--- config.mk ---
export PLATFORM = asap7
export DESIGN_NAME = multicycle_decode
export DESIGN_NICKNAME = d
export VERILOG_FILES = /design/src/rtl/multicycle_decode_pkg.sv /design/src/rtl/multicycle_decode_fn.sv /design/src/rtl/multicycle_decode.sv
export SDC_FILE = /design/constraint.sdc
export NUM_CORES = 1
export LEC_CHECK = 0
export ABC_AREA = 1
export ABC_CLOCK_PERIOD_IN_PS = 230
export BUFFER_PORTS_ARGS = -buffer_cell BUFx2_ASAP7_75t_R
export CORE_MARGIN = 1.5
export CORE_UTILIZATION = 50
export CORNER = BC
export DETAILED_ROUTE_END_ITERATION = 6
export PLACE_DENSITY = 0.8
export SLEW_MARGIN = 20
export SYNTH_ARGS = -nofsm -noshare
export SYNTH_HDL_FRONTEND = slang
export SYNTH_SLANG_ARGS = --single-unit
--- constraint.sdc ---
# times in ps, capacitances in fF
create_clock -name clk -period 230 [get_ports clk]
set_input_delay 57.5 -clock clk [delete_from_list [all_inputs] [get_ports clk]]
set_output_delay 57.5 -clock clk [all_outputs]
set_load 5 [all_outputs]
--- src/rtl/multicycle_decode_pkg.sv ---
// Shared types and constants for the multicycle control unit: FSM state
// encoding, ALU/FPU operation codes and instruction Op-field classes.
package multicycle_decode_pkg;

   typedef enum logic [3:0] {
      FETCH    = 4'd0,
      DECODE   = 4'd1,
      MEMADR   = 4'd2,
      MEMRD    = 4'd3,
      MEMWB    = 4'd4,
      MEMWR    = 4'd5,
      EXECR    = 4'd6,
      EXECI    = 4'd7,
      ALUWB    = 4'd8,
      BRANCH   = 4'd9,
      MULEX    = 4'd10,
      MULWB_HI = 4'd11,
      FPUEX    = 4'd12,
      FPUWB    = 4'd13
   } state_e;

   // ALU operation codes (3-bit core encoding, zero-extended at the port)
   localparam logic [2:0] ALU_ADD     = 3'b000;
   localparam logic [2:0] ALU_SUB     = 3'b001;
   localparam logic [2:0] ALU_AND     = 3'b010;
   localparam logic [2:0] ALU_ORR     = 3'b011;
   localparam logic [2:0] ALU_MUL     = 3'b100;
   localparam logic [2:0] ALU_UMULL   = 3'b101;
   localparam logic [2:0] ALU_SMULL   = 3'b110;
   localparam logic [2:0] ALU_ILLEGAL = 3'b111;

   // FPU operation codes, taken straight from Funct[2:1]
   localparam logic [1:0] FPU_ADD = 2'b00;
   localparam logic [1:0] FPU_SUB = 2'b01;
   localparam logic [1:0] FPU_MUL = 2'b10;
   localparam logic [1:0] FPU_DIV = 2'b11;

   // Instruction class in instr[27:26]
   localparam logic [1:0] OP_DP  = 2'b00;
   localparam logic [1:0] OP_MEM = 2'b01;
   localparam logic [1:0] OP_BR  = 2'b10;
   localparam logic [1:0] OP_FPU = 2'b11;

   // Multiply instructions are tagged by instr[7:4] = 1001
   localparam logic [3:0] MULOP_MUL = 4'b1001;

endpackage

--- src/rtl/multicycle_decode_fn.sv ---
// Combinational Funct/MulOp decode: ALU and FPU operation selection,
// flag-write enables and legality of the encoding.
module multicycle_decode_fn
   import multicycle_decode_pkg::*;
#(
   parameter int ALU_CTRL_W = 3,
   parameter int FPU_CTRL_W = 2
) (
   input  logic [5:0]            funct_i,
   input  logic [3:0]            mul_op_i,
   output logic [ALU_CTRL_W-1:0] alu_ctrl_o,
   output logic [FPU_CTRL_W-1:0] fpu_ctrl_o,
   output logic [1:0]            flag_w_o,
   output logic                  alu_legal_o,
   output logic                  fpu_legal_o,
   output logic                  is_mul_o,
   output logic                  is_long_mul_o
);

   logic [2:0] alu_op_s;
   logic       is_mul_s;

   // A multiply only exists in the register form; the immediate form reuses instr[7:4]
   assign is_mul_s = (mul_op_i == MULOP_MUL) && !funct_i[5];

   // Pick the ALU operation from the multiply table or the data-processing table
   always_comb begin
      alu_op_s = ALU_ILLEGAL;
      if (is_mul_s) begin
         case (funct_i[3:1])
            3'b000:  alu_op_s = ALU_MUL;
            3'b100:  alu_op_s = ALU_UMULL;
            3'b110:  alu_op_s = ALU_SMULL;
            default: alu_op_s = ALU_ILLEGAL;
         endcase
      end else begin
         case (funct_i[4:1])
            4'b0100: alu_op_s = ALU_ADD;
            4'b0010: alu_op_s = ALU_SUB;
            4'b0000: alu_op_s = ALU_AND;
            4'b1100: alu_op_s = ALU_ORR;
            default: alu_op_s = ALU_ILLEGAL;
         endcase
      end
   end

   assign alu_legal_o   = (alu_op_s != ALU_ILLEGAL);
   assign alu_ctrl_o    = alu_legal_o ? ALU_CTRL_W'(alu_op_s) : {ALU_CTRL_W{1'b1}};
   assign is_mul_o      = is_mul_s;
   assign is_long_mul_o = is_mul_s && ((alu_op_s == ALU_UMULL) || (alu_op_s == ALU_SMULL));

   // C/V flags only make sense for arithmetic; an unsupported encoding writes nothing
   assign flag_w_o = alu_legal_o
                   ? {funct_i[0], funct_i[0] & ((alu_op_s == ALU_ADD) || (alu_op_s == ALU_SUB))}
                   : 2'b00;

   assign fpu_legal_o = (funct_i[4:3] == 2'b00);
   assign fpu_ctrl_o  = FPU_CTRL_W'(funct_i[2:1]);

endmodule

--- src/rtl/multicycle_decode.sv ---
// Multicycle Moore control unit: sequences fetch, decode, memory, ALU,
// iterative multiply and FPU handshake across cycles.
module multicycle_decode
   import multicycle_decode_pkg::*;
#(
   parameter int ALU_CTRL_W = 3,
   parameter int FPU_CTRL_W = 2,
   parameter int MUL_CYCLES = 4
) (
   input  logic                  clk,
   input  logic                  reset,
   input  logic [1:0]            Op,
   input  logic [5:0]            Funct,
   input  logic [3:0]            Rd,
   input  logic [3:0]            MulOp,
   input  logic                  fpu_done,
   output logic                  IRWrite,
   output logic                  NextPC,
   output logic                  Branch,
   output logic                  RegW,
   output logic                  MemW,
   output logic                  AdrSrc,
   output logic                  ALUSrcA,
   output logic                  mul_hi,
   output logic                  fpu_start,
   output logic [1:0]            ResultSrc,
   output logic [1:0]            ALUSrcB,
   output logic [1:0]            ImmSrc,
   output logic [1:0]            RegSrc,
   output logic [ALU_CTRL_W-1:0] ALUControl,
   output logic [FPU_CTRL_W-1:0] FPUControl,
   output logic [1:0]            FlagW,
   output logic [1:0]            FPUFlagW
);

   localparam int              CNT_W      = (MUL_CYCLES > 1) ? $clog2(MUL_CYCLES) : 1;
   localparam logic [CNT_W-1:0] CNT_RELOAD = CNT_W'(MUL_CYCLES - 1);

   state_e           state_q, state_d;
   logic [CNT_W-1:0] cnt_q, cnt_d;
   logic             fpu_first_q, fpu_first_d;

   logic [ALU_CTRL_W-1:0] dec_alu_ctrl_s;
   logic [FPU_CTRL_W-1:0] dec_fpu_ctrl_s;
   logic [1:0]            dec_flag_w_s;
   logic                  alu_legal_s, fpu_legal_s, is_mul_s, is_long_mul_s;
   logic                  last_exec_s;

   logic irwrite_s, nextpc_s, branch_s, regw_s, memw_s, mul_hi_s, fpu_start_s;

   multicycle_decode_fn #(
      .ALU_CTRL_W (ALU_CTRL_W),
      .FPU_CTRL_W (FPU_CTRL_W)
   ) u_fn (
      .funct_i       (Funct),
      .mul_op_i      (MulOp),
      .alu_ctrl_o    (dec_alu_ctrl_s),
      .fpu_ctrl_o    (dec_fpu_ctrl_s),
      .flag_w_o      (dec_flag_w_s),
      .alu_legal_o   (alu_legal_s),
      .fpu_legal_o   (fpu_legal_s),
      .is_mul_o      (is_mul_s),
      .is_long_mul_o (is_long_mul_s)
   );

   // State, multiply countdown and first-FPUEX-cycle marker
   always_ff @(posedge clk or negedge reset) begin
      if (!reset) begin
         state_q     <= FETCH;
         cnt_q       <= CNT_RELOAD;
         fpu_first_q <= 1'b0;
      end else begin
         state_q     <= state_d;
         cnt_q       <= cnt_d;
         fpu_first_q <= fpu_first_d;
      end
   end

   // Next-state sequencing
   always_comb begin
      state_d     = state_q;
      cnt_d       = cnt_q;
      fpu_first_d = 1'b0;
      case (state_q)
         FETCH:  state_d = DECODE;
         DECODE: begin
            case (Op)
               OP_MEM: state_d = MEMADR;
               OP_BR:  state_d = BRANCH;
               OP_FPU: begin
                  state_d     = FPUEX;
                  fpu_first_d = 1'b1;
               end
               default: begin
                  if (is_mul_s) begin
                     state_d = MULEX;
                     cnt_d   = CNT_RELOAD;
                  end else if (Funct[5]) begin
                     state_d = EXECI;
                  end else begin
                     state_d = EXECR;
                  end
               end
            endcase
         end
         MEMADR: state_d = Funct[0] ? MEMRD : MEMWR;
         MEMRD:  state_d = MEMWB;
         MEMWB:  state_d = FETCH;
         MEMWR:  state_d = FETCH;
         EXECR,
         EXECI:  state_d = alu_legal_s ? ALUWB : FETCH;
         MULEX: begin
            if (!alu_legal_s) begin
               state_d = FETCH;
            end else if (cnt_q == '0) begin
               state_d = ALUWB;
            end else begin
               cnt_d = cnt_q - CNT_W'(1);
            end
         end
         ALUWB:    state_d = ((Op == OP_DP) && is_long_mul_s) ? MULWB_HI : FETCH;
         MULWB_HI: state_d = FETCH;
         BRANCH:   state_d = FETCH;
         FPUEX: begin
            // The FPU cannot answer in the start cycle, so done is only looked at afterwards
            if (!fpu_legal_s) begin
               state_d = FETCH;
            end else if (fpu_first_q) begin
               state_d = FPUEX;
            end else if (fpu_done) begin
               state_d = FPUWB;
            end else begin
               state_d = FPUEX;
            end
         end
         FPUWB:   state_d = FETCH;
         default: state_d = FETCH;
      endcase
   end

   assign last_exec_s = (state_q == EXECR) || (state_q == EXECI) ||
                        ((state_q == MULEX) && (cnt_q == '0));

   // Moore outputs per state
   always_comb begin
      irwrite_s   = 1'b0;
      nextpc_s    = 1'b0;
      branch_s    = 1'b0;
      regw_s      = 1'b0;
      memw_s      = 1'b0;
      mul_hi_s    = 1'b0;
      fpu_start_s = 1'b0;
      AdrSrc      = 1'b0;
      ALUSrcA     = 1'b0;
      ResultSrc   = 2'b00;
      ALUSrcB     = 2'b00;
      ALUControl  = ALU_CTRL_W'(ALU_ADD);
      FPUControl  = {FPU_CTRL_W{1'b0}};
      FlagW       = 2'b00;
      FPUFlagW    = 2'b00;
      case (state_q)
         FETCH: begin
            irwrite_s = 1'b1;
            nextpc_s  = 1'b1;
            ALUSrcA   = 1'b1;
            ALUSrcB   = 2'b10;
            ResultSrc = 2'b10;
         end
         DECODE: begin
            ALUSrcA   = 1'b1;
            ALUSrcB   = 2'b10;
            ResultSrc = 2'b10;
         end
         MEMADR: ALUSrcB = 2'b01;
         MEMRD:  AdrSrc  = 1'b1;
         MEMWR: begin
            AdrSrc = 1'b1;
            memw_s = 1'b1;
         end
         MEMWB: begin
            ResultSrc = 2'b01;
            regw_s    = 1'b1;
            nextpc_s  = (Rd == 4'b1111);
         end
         EXECR, MULEX: begin
            ALUSrcB    = 2'b00;
            ALUControl = dec_alu_ctrl_s;
            FlagW      = last_exec_s ? dec_flag_w_s : 2'b00;
         end
         EXECI: begin
            ALUSrcB    = 2'b01;
            ALUControl = dec_alu_ctrl_s;
            FlagW      = last_exec_s ? dec_flag_w_s : 2'b00;
         end
         ALUWB: begin
            regw_s   = 1'b1;
            nextpc_s = (Rd == 4'b1111);
         end
         MULWB_HI: begin
            regw_s   = 1'b1;
            mul_hi_s = 1'b1;
         end
         BRANCH: begin
            ALUSrcB   = 2'b01;
            ResultSrc = 2'b10;
            branch_s  = 1'b1;
         end
         FPUEX: begin
            fpu_start_s = fpu_first_q & fpu_legal_s;
            FPUControl  = dec_fpu_ctrl_s;
         end
         FPUWB: begin
            ResultSrc  = 2'b11;
            regw_s     = 1'b1;
            nextpc_s   = (Rd == 4'b1111);
            FPUControl = dec_fpu_ctrl_s;
            FPUFlagW   = {Funct[0], 1'b0};
         end
         default: begin
            irwrite_s = 1'b0;
         end
      endcase
   end

   assign ImmSrc = Op;
   assign RegSrc = {Op == OP_MEM, Op == OP_BR};

   // Strobes drop the instant reset is asserted, even mid-instruction
   assign IRWrite   = irwrite_s   & reset;
   assign NextPC    = nextpc_s    & reset;
   assign Branch    = branch_s    & reset;
   assign RegW      = regw_s      & reset;
   assign MemW      = memw_s      & reset;
   assign mul_hi    = mul_hi_s    & reset;
   assign fpu_start = fpu_start_s & reset;

endmodule

---- After elaboration in Yosys (flattened, before gate mapping) ----
Index checks and enable logic that the tools add are counted.
operators by class
  bitwise operators ....................... 9
  reduce and logical (&&, ||, !) cells .... 28
  $add $sub $neg .......................... 1
  multiplexer cells ....................... 40
  equal/unequal tests ..................... 32
operator list
  operator                                                         number
  4-bit == test, second input constant                             9
  4-bit one-hot mux with 8 select lines                            1
  4-bit 2-to-1 mux                                                 6
  4-bit by 3-bit == test with 1-bit output, second input constant  5
  2-bit 2-to-1 mux                                                 9
  3-bit OR reduction                                               5
  1-bit 2-to-1 mux                                                 13
  3-bit == test, second input constant                             4
  4-bit by 2-bit == test with 1-bit output, second input constant  3
  3-bit 2-to-1 mux                                                 4
  2-bit one-hot mux with 3 select lines                            2
  3-bit one-hot mux with 4 select lines                            1
  4-bit one-hot mux with 3 select lines                            1
  1-bit bitwise AND                                                9
  4-bit zero test                                                  2
  2-bit one-hot mux with 2 select lines                            2
  2-bit OR reduction                                               4
  2-bit zero test                                                  3
  3-bit zero test                                                  2
  2-bit != test, second input constant                             3
  3-bit != test, second input constant                             2
  5-bit AND reduction                                              1
  2-bit == test, second input constant                             2
  4-bit by 1-bit == test with 1-bit output, second input constant  1
  10 further kinds                                                 16
word-level totals
  input bits .............................. 19
  register bits ........................... 7

---- Logic depth before layout (Yosys ltp) ----
Gate-level depths: netlist (run 1).
  word-level depth ........................ 9
  depth in mapped cells ................... 11
  gate-level depth less buffers ........... 11

---- Cells and area by module ----
A second synthesis (run 1) with hierarchy kept.
second synthesis, totals
  cells, all modules ...................... 168
  area total of the unflattened synthesis .. 18.662 um2
by module, submodules not included
  module                cells an instance  sequential area each (um2)  area an instance (um2)  instances
  multicycle_decode     122                2.654                       13.676                  1
  multicycle_decode_fn  46                 0.000                       4.986                   1

---- Least setup slack after synthesis (run 1) ----
OpenSTA, ideal clock, no wires.
  path kind ............................... input -> output
  start point ............................. in MulOp[0]
  end point ............................... out FlagW[1]
  data required time ...................... 172.5 ps
  stages .................................. 9
  data arrival time ....................... 175.9 ps
  path slack .............................. -3.4 ps
  path through ............................ INVx2 NOR2x2 INVx4 NOR2x2 NAND2x2 NAND2x2 NOR3x2 INVx3 AND3x1
on the way
  cells in the longest elaborated chain, start to end .. 7
RTL lines
  element             RTL line                                            text
  start: declaration  multicycle_decode.sv:15                             input logic [3:0] MulOp,
  4-bit == test       multicycle_decode_fn.sv:24                          assign is_mul_s = (mul_op_i == MULOP_MUL) && !funct_i[5];
  1-bit logical AND   multicycle_decode_fn.sv:24
  3-bit 2-to-1 mux    multicycle_decode_fn.sv:29                          if (is_mul_s) begin
  3-bit != test       multicycle_decode_fn.sv:47                          assign alu_legal_o = (alu_op_s != ALU_ILLEGAL);
  2-bit 2-to-1 mux    multicycle_decode_fn.sv:54                          ? {funct_i[0], funct_i[0] & ((alu_op_s == ALU_ADD) || (alu_op_s == ALU_SUB))}
  2-bit 2-to-1 mux    multicycle_decode.sv:188, multicycle_decode.sv:193
  2-bit 2-to-1 mux    -
  end: declaration    multicycle_decode.sv:32                             output logic [1:0] FlagW,
No other way between the ends.

---- Worst setup path in the final report (run 1) ----
  start point ............................. reg state_q[1]
  end point ............................... out FlagW[0]
on the way
  cells in the longest elaborated chain, start to end .. 5
RTL lines
  element                                                                    RTL line                                                                      text
  start: declaration                                                         multicycle_decode.sv:39                                                       state_e state_q, state_d;
  start signal: assignment                                                   multicycle_decode.sv:73                                                       state_q <= state_d;
  4-bit by 3-bit == test with 1-bit output or 4-bit == test (tied branches)  multicycle_decode.sv:141, multicycle_decode.sv:161, multicycle_decode.sv:142
  1-bit logical OR or 1-bit logical AND (tied branches)                      multicycle_decode.sv:141, multicycle_decode.sv:142
  1-bit logical OR                                                           multicycle_decode.sv:141                                                      assign last_exec_s = (state_q == EXECR) || (state_q == EXECI) ||
  2-bit 2-to-1 mux                                                           multicycle_decode.sv:188, multicycle_decode.sv:193
  2-bit 2-to-1 mux (*)                                                       -
Every way passes the cells marked *; elsewhere a longest branch is shown, timed or not.

==> results of run 1 <==
[flip-flops by register name (all words and copies together), names as in the netlist]
| signal | cells |
|---|---|
| cnt_q | 2 |
| state_q | 4 |
| fpu_first_q | 1 |
[logic make-up after synthesis]
kind of cell,synth area share (%)
flops,16.0
xor+xnor,2.02
buf+inv,11.7
compound gates,17.8
simple gates,52.0
other cells,0.528
[power breakdown]
part | leakage (uW) | switching, uW | internal, uW
Sequential | 0.000790 | 24.0 | 73.9
Combinational | 0.0153 | 294 | 213
Clock | 0.000174 | 17.3 | 22.9
[routing by layer]
| metal | up-vias | part of all wire, % |
|---|---|---|
| M6 | 0 | 0 |
| M7 | - | 0 |
| M3 | 92 | 50 |
| M1 | 626 | - |
| M5 | 0 | 5.9 |
| M4 | 25 | 8.5 |
| M2 | 773 | 35 |
[what timing repair did]
action / 4_1_cts / 5_1_grt
resized for setup: 22 / 3
pin swaps: 11 / 3
endpoints found under the setup margin: 9 / 10
setup buffers: 7 / 3
[how the worst max path moves through the flow]
stage | endpoint | slack [ps] | cells past startpoint
6_report | FlagW[0] | -18 | 6
4_1_cts | FlagW[0] | -16 | 6
3_3_place_gp | FlagW[1] | -22 | 9
3_5_place_dp | FlagW[1] | -24 | 9
5_1_grt | FlagW[0] | -24 | 6
2_1_floorplan | FlagW[1] | -0.8 | 9
[final cells by class]
cell class | instances | area (sq um)
Timing Repair Buffer | 79 | 6.58
Tap cell | 40 | 1.17
Clock buffer | 4 | 0.292
Multi-Input combinational cell | 106 | 12.2
Sequential cell | 7 | 2.65
Tie cell | 8 | 0.350
Fill cell | 164 | 6.18
Inverter | 28 | 1.47
[worst max-delay path, stage by stage, from the launching register on]
cell and delay [ps]:
DFFASRHQNx1 55, OR4x2 39, INVx2 10, NOR2x2 9, INVx2 9, AND4x1 21
BUFx3 17
[placed cells by master (no fill, tap or decap), drive strengths merged, types with 2 or more instances in the layout]
master     Yosys  final
AO21           6      6
AOI21          3      3
NOR2          23     23
DFFASRHQN      7      7
AND4           2      2
INV           28     28
BUF            6     83
TIEHI          1      7
OA21           2      2
OAI21         10     10
AND3          13     13
AND2           7      7
NAND2         23     23
OR4            2      2
NAND3          5      5
NOR3           3      3
[metrics by stage]
stage          TNS, ps  area (sq um)  total power, uW  instances
2_1_floorplan   -0.762          16.9              444        155
3_3_place_gp     -35.1          23.0              546        259
3_5_place_dp     -43.6          23.0              552        259
4_1_cts          -86.3          24.5              632        270
5_1_grt           -152          24.7              668        272
6_report          -101          24.7              645        272
==> impl_metrics.csv, run 1 <==
group,metric,value,unit
critical_path,worstRegToRegCells,9,
synthesis,yosysSeqAreaShare,16.0,%
timing,setup_viol,9,
route,wl_m4,37,um
timing,setup_ws,-18.1,ps
timing,fin_skew,1.35,ps
synthesis,synth_most_common_cell,"INVx1",
job,maxCapViolCount,0,
timing,slew_headroom,87.1,%
global_routing,grt_pass1_wl,713,um
route,initialDrtViolationCount,3,
power_and_ir_drop,power_density,26100,mW/mm^2
placed_design,dp_hpwl,362,um
cells_and_area,synthToLayoutAreaGrowth,49.2,%
route,ant_nets,0,
hold_path,min_path_type,"in -> async",
global_routing,grt_max_degree,10,
synthesis,netlist_area,16.6,sq um
die,core,30.9,sq um
die,die-height,8.76,um
critical_path,r2r-end,"cnt_q[0]",
route,drt_wl_total,437,um
timing,hold_slack,44.1,ps
die,ioPinCount,45,
route,m2_length,153,um
route,routedWlPerCell,1.61,um
status,outcome,"finished, violations left",
global_routing,grtUsagem3,15.5,%
power_and_ir_drop,ir_drop,0.0213,V
critical_path,end_kind,"output port",
synthesis,synth_cells,149,
placed_design,gp_congestion,0.529,
critical_path,required,173,ps
global_routing,grt_usage,7.04,%
global_routing,use_m2,13.8,%
clock_tree,cts_tree,"done",
global_routing,busiest_layer,"M3",
die,die_x,8.76,um
global_routing,grt-ovfl-total,0,
cells_and_area,fin_nets,252,
clock_tree,path_clk_slew,11,ps
timing,max_freq,4.03,GHz
route,vias,1516,
synthesis,yosys_warnings,1,
critical_path,path_class,"reg -> out",
global_routing,grt_pass1_vias,1537,
cells_and_area,antennaDiodeCount,0,
clock_tree,insertion_delay,28,ps
timing,rsz0062_at_grt,"yes",
cells_and_area,fin_util,80.0,%
placed_design,port_buffers,43,
clock_tree,cts.path.max_buffers,2,
synthesis,synth_area_leaders,"DFFASRHQNx1 (16%), NOR2x1 (8.4%), NAND2x1 (7.9%), NAND2x2 (7.0%), OAI21x1 (7.0%)",
timing,finalMaxSlewViolations,0,
synthesis,ys_async_sr_fraction,100,%
clock_tree,hold_buffers,0,
die,dieArea,76.7,sq um
synthesis,synth_top_area_cell,"DFFASRHQNx1",
timing,period_share,108,%
clock_tree,cts_buffers,3,
timing,finalHoldViolations,0,
clock_tree,cts_root_buf,"BUFx2",
route,drc,0,
critical_path,start_kind,"flip-flop",
cells_and_area,layout-drive-gt1-share,56.0,%
critical_path,crit_arrival,191,ps
synthesis,synth.top_cell.area_share,16.0,%
critical_path,startpoint,"state_q[1]",
clock_tree,h-tree-depth,1,
power_and_ir_drop,p_leak,0.0163,uW
synthesis,ys_seq_elements,7,
die,initial_core_util,53.6,%
global_routing,grt.m4_usage,2.23,%
synthesis,ys_types,32,
synthesis,synth-main-ff-cell,"DFFASRHQNx1",
route,dr.pass1.iters,2,
route,wl_m3,219,um
synthesis,yosys-top-cells-count,"INVx1 (18), NOR2x1 (16), NAND2x1 (15)",
clock_tree,clock_sinks,7,
critical_path,rrSetupSlack,36,ps
timing,worst-slew-pin-transition,41.3,ps
critical_path,r2r-start,"state_q[1]",
synthesis,avgSynthCellArea,0.111,sq um
die,num_rows,20,
status,violations,"negative setup slack",
critical_path,cp_max_fo,6,
placed_design,dp_slack,-23.7,ps
timing,period_minus_slack,248,ps
route,viasPerCell,5.57,
Power figures use the tool's default switching activity.
==> run 2, diff against run 1 <==
Settings changed: PLACE_DENSITY 0.8 to 0.81.
==> impl_metrics.csv, run 2 (synthesis gave the netlist of run 1 again) <==
group,metric,value,unit
global_routing,grt_max_degree,10,
cells_and_area,layout_common_cells,"BUFx3 (45), BUFx2 (34), INVx1 (15), NAND2x1 (15), NOR2x1 (14)",
critical_path,r2r-start,"state_q[1]",
route,routedWlPerCell,1.57,um
cells_and_area,design_area,24.9,sq um
placed_design,placed_area,23.0,sq um
placed_design,dp_slack,-23.7,ps
global_routing,grt_usage,7.08,%
cells_and_area,largest_register_ffs,4,
hold_path,min_path_type,"in -> async",
timing,finalHoldViolations,0,
global_routing,grt_pass1_wl,717,um
power_and_ir_drop,combPwrFrac,75.7,%
critical_path,cp_max_fo,6,
power_and_ir_drop,intPower,334,uW
placed_design,port_buffers,43,
timing,setup_viol,9,
timing,period_minus_slack,248,ps
cells_and_area,antennaDiodeCount,0,
timing,period_share,108,%
die,ioPinCount,45,
placed_design,dp_hpwl,361,um
die,die_x,8.76,um
power_and_ir_drop,p_leak,0.0166,uW
critical_path,end_kind,"output port",
clock_tree,clock_sinks,7,
timing,slew_headroom,87.3,%
critical_path,path_buf_inv,3,
timing,max_freq,4.03,GHz
job,maxCapViolCount,0,
route,vias,1532,
cells_and_area,reg_top3,"state_q: 4 flops, cnt_q: 2 flops, fpu_first_q: 1 flops",
clock_tree,path_clk_slew,12,ps
timing,setup_ws,-18.0,ps
critical_path,crit_arrival,191,ps
critical_path,cpLargestDelayFamily,"simple AND/OR/NAND/NOR gates",
critical_path,cp_cell_sequence,"OR4x2, INVx2, NOR2x2, INVx2, AND4x1, BUFx3",
critical_path,required,173,ps
cells_and_area,fin_nets,252,
status,outcome,"finished, violations left",
critical_path,max_stage_delay,55,ps
route,viasPerCell,5.63,
clock_tree,cts_root_buf,"BUFx2",
route,drt_wl_total,428,um
route,initialDrtViolationCount,13,
timing,worst-slew-pin-transition,40.7,ps
power_and_ir_drop,finalPower,672,uW
placed_design,gp_congestion,0.526,
power_and_ir_drop,ir_drop,0.0171,V
clock_tree,h-tree-depth,1,
cells_and_area,regMostFlops,"state_q",
power_and_ir_drop,p_seq_share,14.5,%
timing,fin_skew,1.52,ps
route,drc,0,
timing,finalMaxSlewViolations,0,
route,ant_nets,0,
global_routing,grt-ovfl-total,0,
die,num_rows,20,
route,dr.pass1.iters,4,
power_and_ir_drop,power_density,27000,mW/mm^2
global_routing,grt_pass1_vias,1563,
clock_tree,cts.path.max_buffers,2,
critical_path,rrSetupSlack,32,ps
die,initial_core_util,53.6,%
cells_and_area,final_common_cell,"BUFx3",
critical_path,start_kind,"flip-flop",
status,violations,"negative setup slack",
cells_and_area,layout-drive-gt1-share,56.5,%
critical_path,cp_slowest_cell,"DFFASRHQNx1",
critical_path,startpoint,"state_q[1]",
timing,rsz0062_at_grt,"yes",
critical_path,cp_common_cell,"INVx2",
critical_path,path_class,"reg -> out",
power_and_ir_drop,switching_share,50.3,%
die,dieArea,76.7,sq um
clock_tree,cts_tree,"done",
power_and_ir_drop,power_frac_clock,9.8,%
power_and_ir_drop,power_switching,338,uW
die,core,30.9,sq um
clock_tree,insertion_delay,28,ps
cells_and_area,synthToLayoutAreaGrowth,50.4,%
clock_tree,cts_buffers,3,
die,die-height,8.76,um
-- run 2: cell types whose count changed in the layout (fill, tap and decap cells not counted) --
cell    before  now
BUFx12       0    1
AO21x1       6    5
BUFx2       35   34
BUFx4f       2    1
BUFx6f       1    2
AO21x2       0    1
-- run 2: repair_timing --
item,CTS,global route
setup endpoints to repair,9,13
hold buffers,0,0
setup buffers,7,3
pin swaps,11,5
gates resized for setup,20,7
-- run 2: power by group through the flow --
stage | Combinational [uW] | Clock [uW] | Sequential [uW]
after floorplan | 345 | 0 | 99.3
after global placement | 450 | 0 | 96.2
after detailed placement | 455 | 0 | 97.1
after CTS | 493 | 65.3 | 96.7
after global routing | 528 | 67.6 | 99.4
final | 509 | 66.0 | 97.6
-- run 2: worst reg2reg max path: cells and delay by family (launching register included) --
| family | cells | stage delay, ps |
|---|---|---|
| buffers and inverters | 2 | 30 |
| and+or+nand+nor | 3 | 60 |
| AOI/OAI and AO/OA | 3 | 41 |
| DFF | 1 | 55 |
-- run 2: layer usage --
metal	global-route usage (%)	routed length, um	vias to the layer above
M7	0	0	-
M3	15.3	221	92
M6	0	0	0
M2	13.9	142	792
M4	2.34	40	22
M1	-	-	626
M5	2.79	24	0
-- run 2: cell type report --
type                       instances  area, sq um
multi-input combinational        106         12.2
timing repair buffer              79         6.60
fill                             150         5.98
sequential                         7         2.65
inverter                          28         1.47
tap                               40         1.17
clock buffer                       4        0.452
tie                                8        0.350
-- run 2: worst paths after layout --
path	end	cells past startpoint
worst min register to register	cnt_q[1]	3
max in group asynchronous	cnt_q[1]	2
min in group clk	fpu_first_q	2
worst max-delay path	FlagW[0]	6
worst min-delay path	state_q[2]	2
worst max register to register	cnt_q[0]	8
-- run 2: per-stage QoR --
step | std cells | hold WS (ps) | TNS [ps] | utilization (%)
after CTS | 270 | 43.2 | -110 | 79.6
after detailed placement | 259 | 53.5 | -43.2 | 74.4
after floorplan | 155 | 31.7 | -0.762 | -
after global placement | 259 | 52.1 | -35.0 | 74.4
after global routing | 272 | 43.6 | -154 | 80.7
final | 272 | 43.5 | -103 | 80.7
==> run 3, diff against run 2 <==
Settings changed: ABC_AREA 1 to unset, CORE_UTILIZATION 50 to 49, PLACE_DENSITY 0.81 to 0.82.
==> impl_metrics.csv, run 3 <==
group,metric,value,unit
timing,setup_ws,-22.2,ps
global_routing,grt_pass1_vias,1474,
critical_path,r2r-start,"state_q[1]",
route,drc,0,
synthesis,yosys_warnings,1,
die,ioPinCount,45,
power_and_ir_drop,intPower,357,uW
synthesis,synth_area_leaders,"DFFASRHQNx1 (19%), AND2x2 (10%), AND3x1 (9.4%), AO21x1 (6.3%), AND4x1 (5.1%)",
route,ant_nets,0,
placed_design,gp_congestion,0.527,
die,initial_core_util,51.3,%
critical_path,max_stage_delay,45,ps
route,m2_length,127,um
die,dieArea,69.4,sq um
cells_and_area,antennaDiodeCount,0,
clock_tree,insertion_delay,28,ps
power_and_ir_drop,switching_share,44.4,%
clock_tree,path_clk_slew,12,ps
synthesis,synth_top_area_cell,"DFFASRHQNx1",
synthesis,netlist_area,13.9,sq um
timing,finalSetupTns,-121,ps
route,drt_wl_total,421,um
power_and_ir_drop,p_leak,0.0151,uW
cells_and_area,multi_input_comb_area,9.72,sq um
route,dr.pass1.iters,3,
synthesis,yosys-top-cells-count,"AND2x2 (16), AND3x1 (15), INVx1 (13)",
cells_and_area,fin_nets,222,
power_and_ir_drop,p_seq_share,14.4,%
synthesis,avgSynthCellArea,0.109,sq um
clock_tree,h-tree-depth,1,
critical_path,cp_max_fo,6,
timing,max_freq,3.97,GHz
synthesis,yosysSeqAreaShare,19.1,%
timing,hold_slack,40.8,ps
route,vias,1492,
route,wl_m4,59,um
clock_tree,hold_buffers,0,
power_and_ir_drop,power_density,29400,mW/mm^2
hold_path,min_path_type,"in -> async",
placed_design,port_buffers,43,
synthesis,ys_async_sr_fraction,100,%
power_and_ir_drop,power_switching,285,uW
timing,slew_headroom,87.6,%
critical_path,startpoint,"state_q[3]",
cells_and_area,regMostFlops,"state_q",
die,num_rows,19,
critical_path,cp.depth,6,
clock_tree,clock_sinks,7,
timing,setup_viol,11,
die,die-height,8.33,um
status,outcome,"finished, violations left",
timing,finalHoldViolations,0,
critical_path,path_buf_inv,2,
critical_path,start_kind,"flip-flop",
global_routing,grt_max_degree,13,
synthesis,synth_most_common_cell,"AND2x2",
clock_tree,cts_tree,"done",
placed_design,placed_area,19.6,sq um
critical_path,cp_cell_sequence,"BUFx6f, OR3x1, AOI21x1, AND3x1, AND5x1, BUFx3",
cells_and_area,design_area,21.8,sq um
cells_and_area,reg_top3,"state_q: 4 flops, cnt_q: 2 flops, fpu_first_q: 1 flops",
route,routedWlPerCell,1.75,um
cells_and_area,synthToLayoutAreaGrowth,56.8,%
critical_path,crit_arrival,195,ps
timing,rsz0062_at_grt,"yes",
route,wl_m3,213,um
global_routing,grt_usage,7.38,%
timing,fin_skew,1.64,ps
cells_and_area,fin_util,80.4,%
power_and_ir_drop,ir_drop,0.0151,V
status,violations,"negative setup slack",
synthesis,synth.top_cell.area_share,19.1,%
route,viasPerCell,6.22,
timing,finalMaxSlewViolations,0,
clock_tree,cts.path.max_buffers,2,
clock_tree,cts_buffers,3,
power_and_ir_drop,power_frac_clock,10.1,%
critical_path,rrSetupSlack,41,ps
critical_path,path_class,"reg -> out",
timing,period_minus_slack,252,ps
cells_and_area,layout_common_cells,"BUFx3 (36), BUFx2 (28), AND3x1 (15), AND2x2 (15), INVx1 (12)",
critical_path,cp_slowest_cell,"DFFASRHQNx1",
global_routing,grt_pass1_wl,660,um
timing,period_share,110,%
cells_and_area,regArea,2.65,sq um
clock_tree,cts_root_buf,"BUFx2",
critical_path,setup.worst_path.end,"FlagW[0]",
timing,worst-slew-pin-transition,39.8,ps
cells_and_area,layout-drive-gt1-share,57.9,%
die,core,27.1,sq um
critical_path,required,173,ps
route,initialDrtViolationCount,30,
job,maxCapViolCount,0,
synthesis,synth-main-ff-cell,"DFFASRHQNx1",
die,die_x,8.33,um
synthesis,synth_cells,128,
cells_and_area,final_common_cell,"BUFx3",
cells_and_area,largest_register_ffs,4,
critical_path,cpLargestDelayFamily,"simple AND/OR/NAND/NOR gates",
placed_design,dp_slack,-19.2,ps
global_routing,grt-ovfl-total,0,
critical_path,worstRegToRegCells,7,
synthesis,ys_types,32,
power_and_ir_drop,combPwrFrac,75.5,%
critical_path,end_kind,"output port",
synthesis,ys_seq_elements,7,
placed_design,dp_hpwl,339,um
critical_path,r2r-end,"cnt_q[1]",
cells_and_area,fill_cells,151,
==> run 3: kinds of logic after synthesis <==
family	synth area share [%]
buffers and inverters	11.4
xor gates and xnor gates	1.15
and+or+nand+nor	42.0
AOI/OAI and AO/OA	25.8
DFF	19.1
other	0.628
==> run 3: worst min-delay path by stage <==
stage	end	from	cells after the start
after floorplan	cnt_q[0]	reset	0
after global placement	cnt_q[1]	cnt_q[1]	2
after detailed placement	cnt_q[1]	cnt_q[1]	2
after CTS	state_q[3]	reset	2
after global routing	state_q[3]	reset	2
final	state_q[2]	reset	2
==> run 3: cell type report <==
| cell class | count | area share [%] |
|---|---|---|
| timing repair buffer | 73 | 31.1 |
| tap | 38 | 5.08 |
| clock buffer | 4 | 2.07 |
| multi-input combinational | 95 | 44.6 |
| tie | 8 | 1.60 |
| sequential | 7 | 12.2 |
| inverter | 15 | 3.47 |
==> run 3: timing repair <==
action                                  CTS  global route
endpoints found under the setup margin   13            15
cloned                                    1             0
setup buffers                             5             4
endpoints found under the hold margin     0             0
pin swaps                                 9             4
gates resized for setup                  30            10
==> run 3: metrics by stage <==
step                cells  power, uW
global placement      228        524
floorplan             134        418
CTS                   237        623
global route          240        662
detailed placement    228        530
finish                240        642
==> run 3: power groups by stage <==
stage	Sequential [uW]	Combinational [uW]	Clock (uW)
global route	93.7	501	67.0
finish	92.3	485	64.9
global placement	93.9	430	0
detailed placement	94.2	436	0
floorplan	92.8	325	0
CTS	92.4	466	65.0
==> run 3: per-layer routing <==
| metal | global-route usage, % | share of wire (%) | vias to the layer above |
|---|---|---|---|
| M7 | 0 | 0 | - |
| M6 | 0 | 0 | 0 |
| M5 | 2.85 | 4.8 | 0 |
| M4 | 3.16 | 14 | 18 |
| M3 | 16.6 | 51 | 113 |
| M2 | 13.1 | 30 | 769 |
| M1 | - | - | 592 |
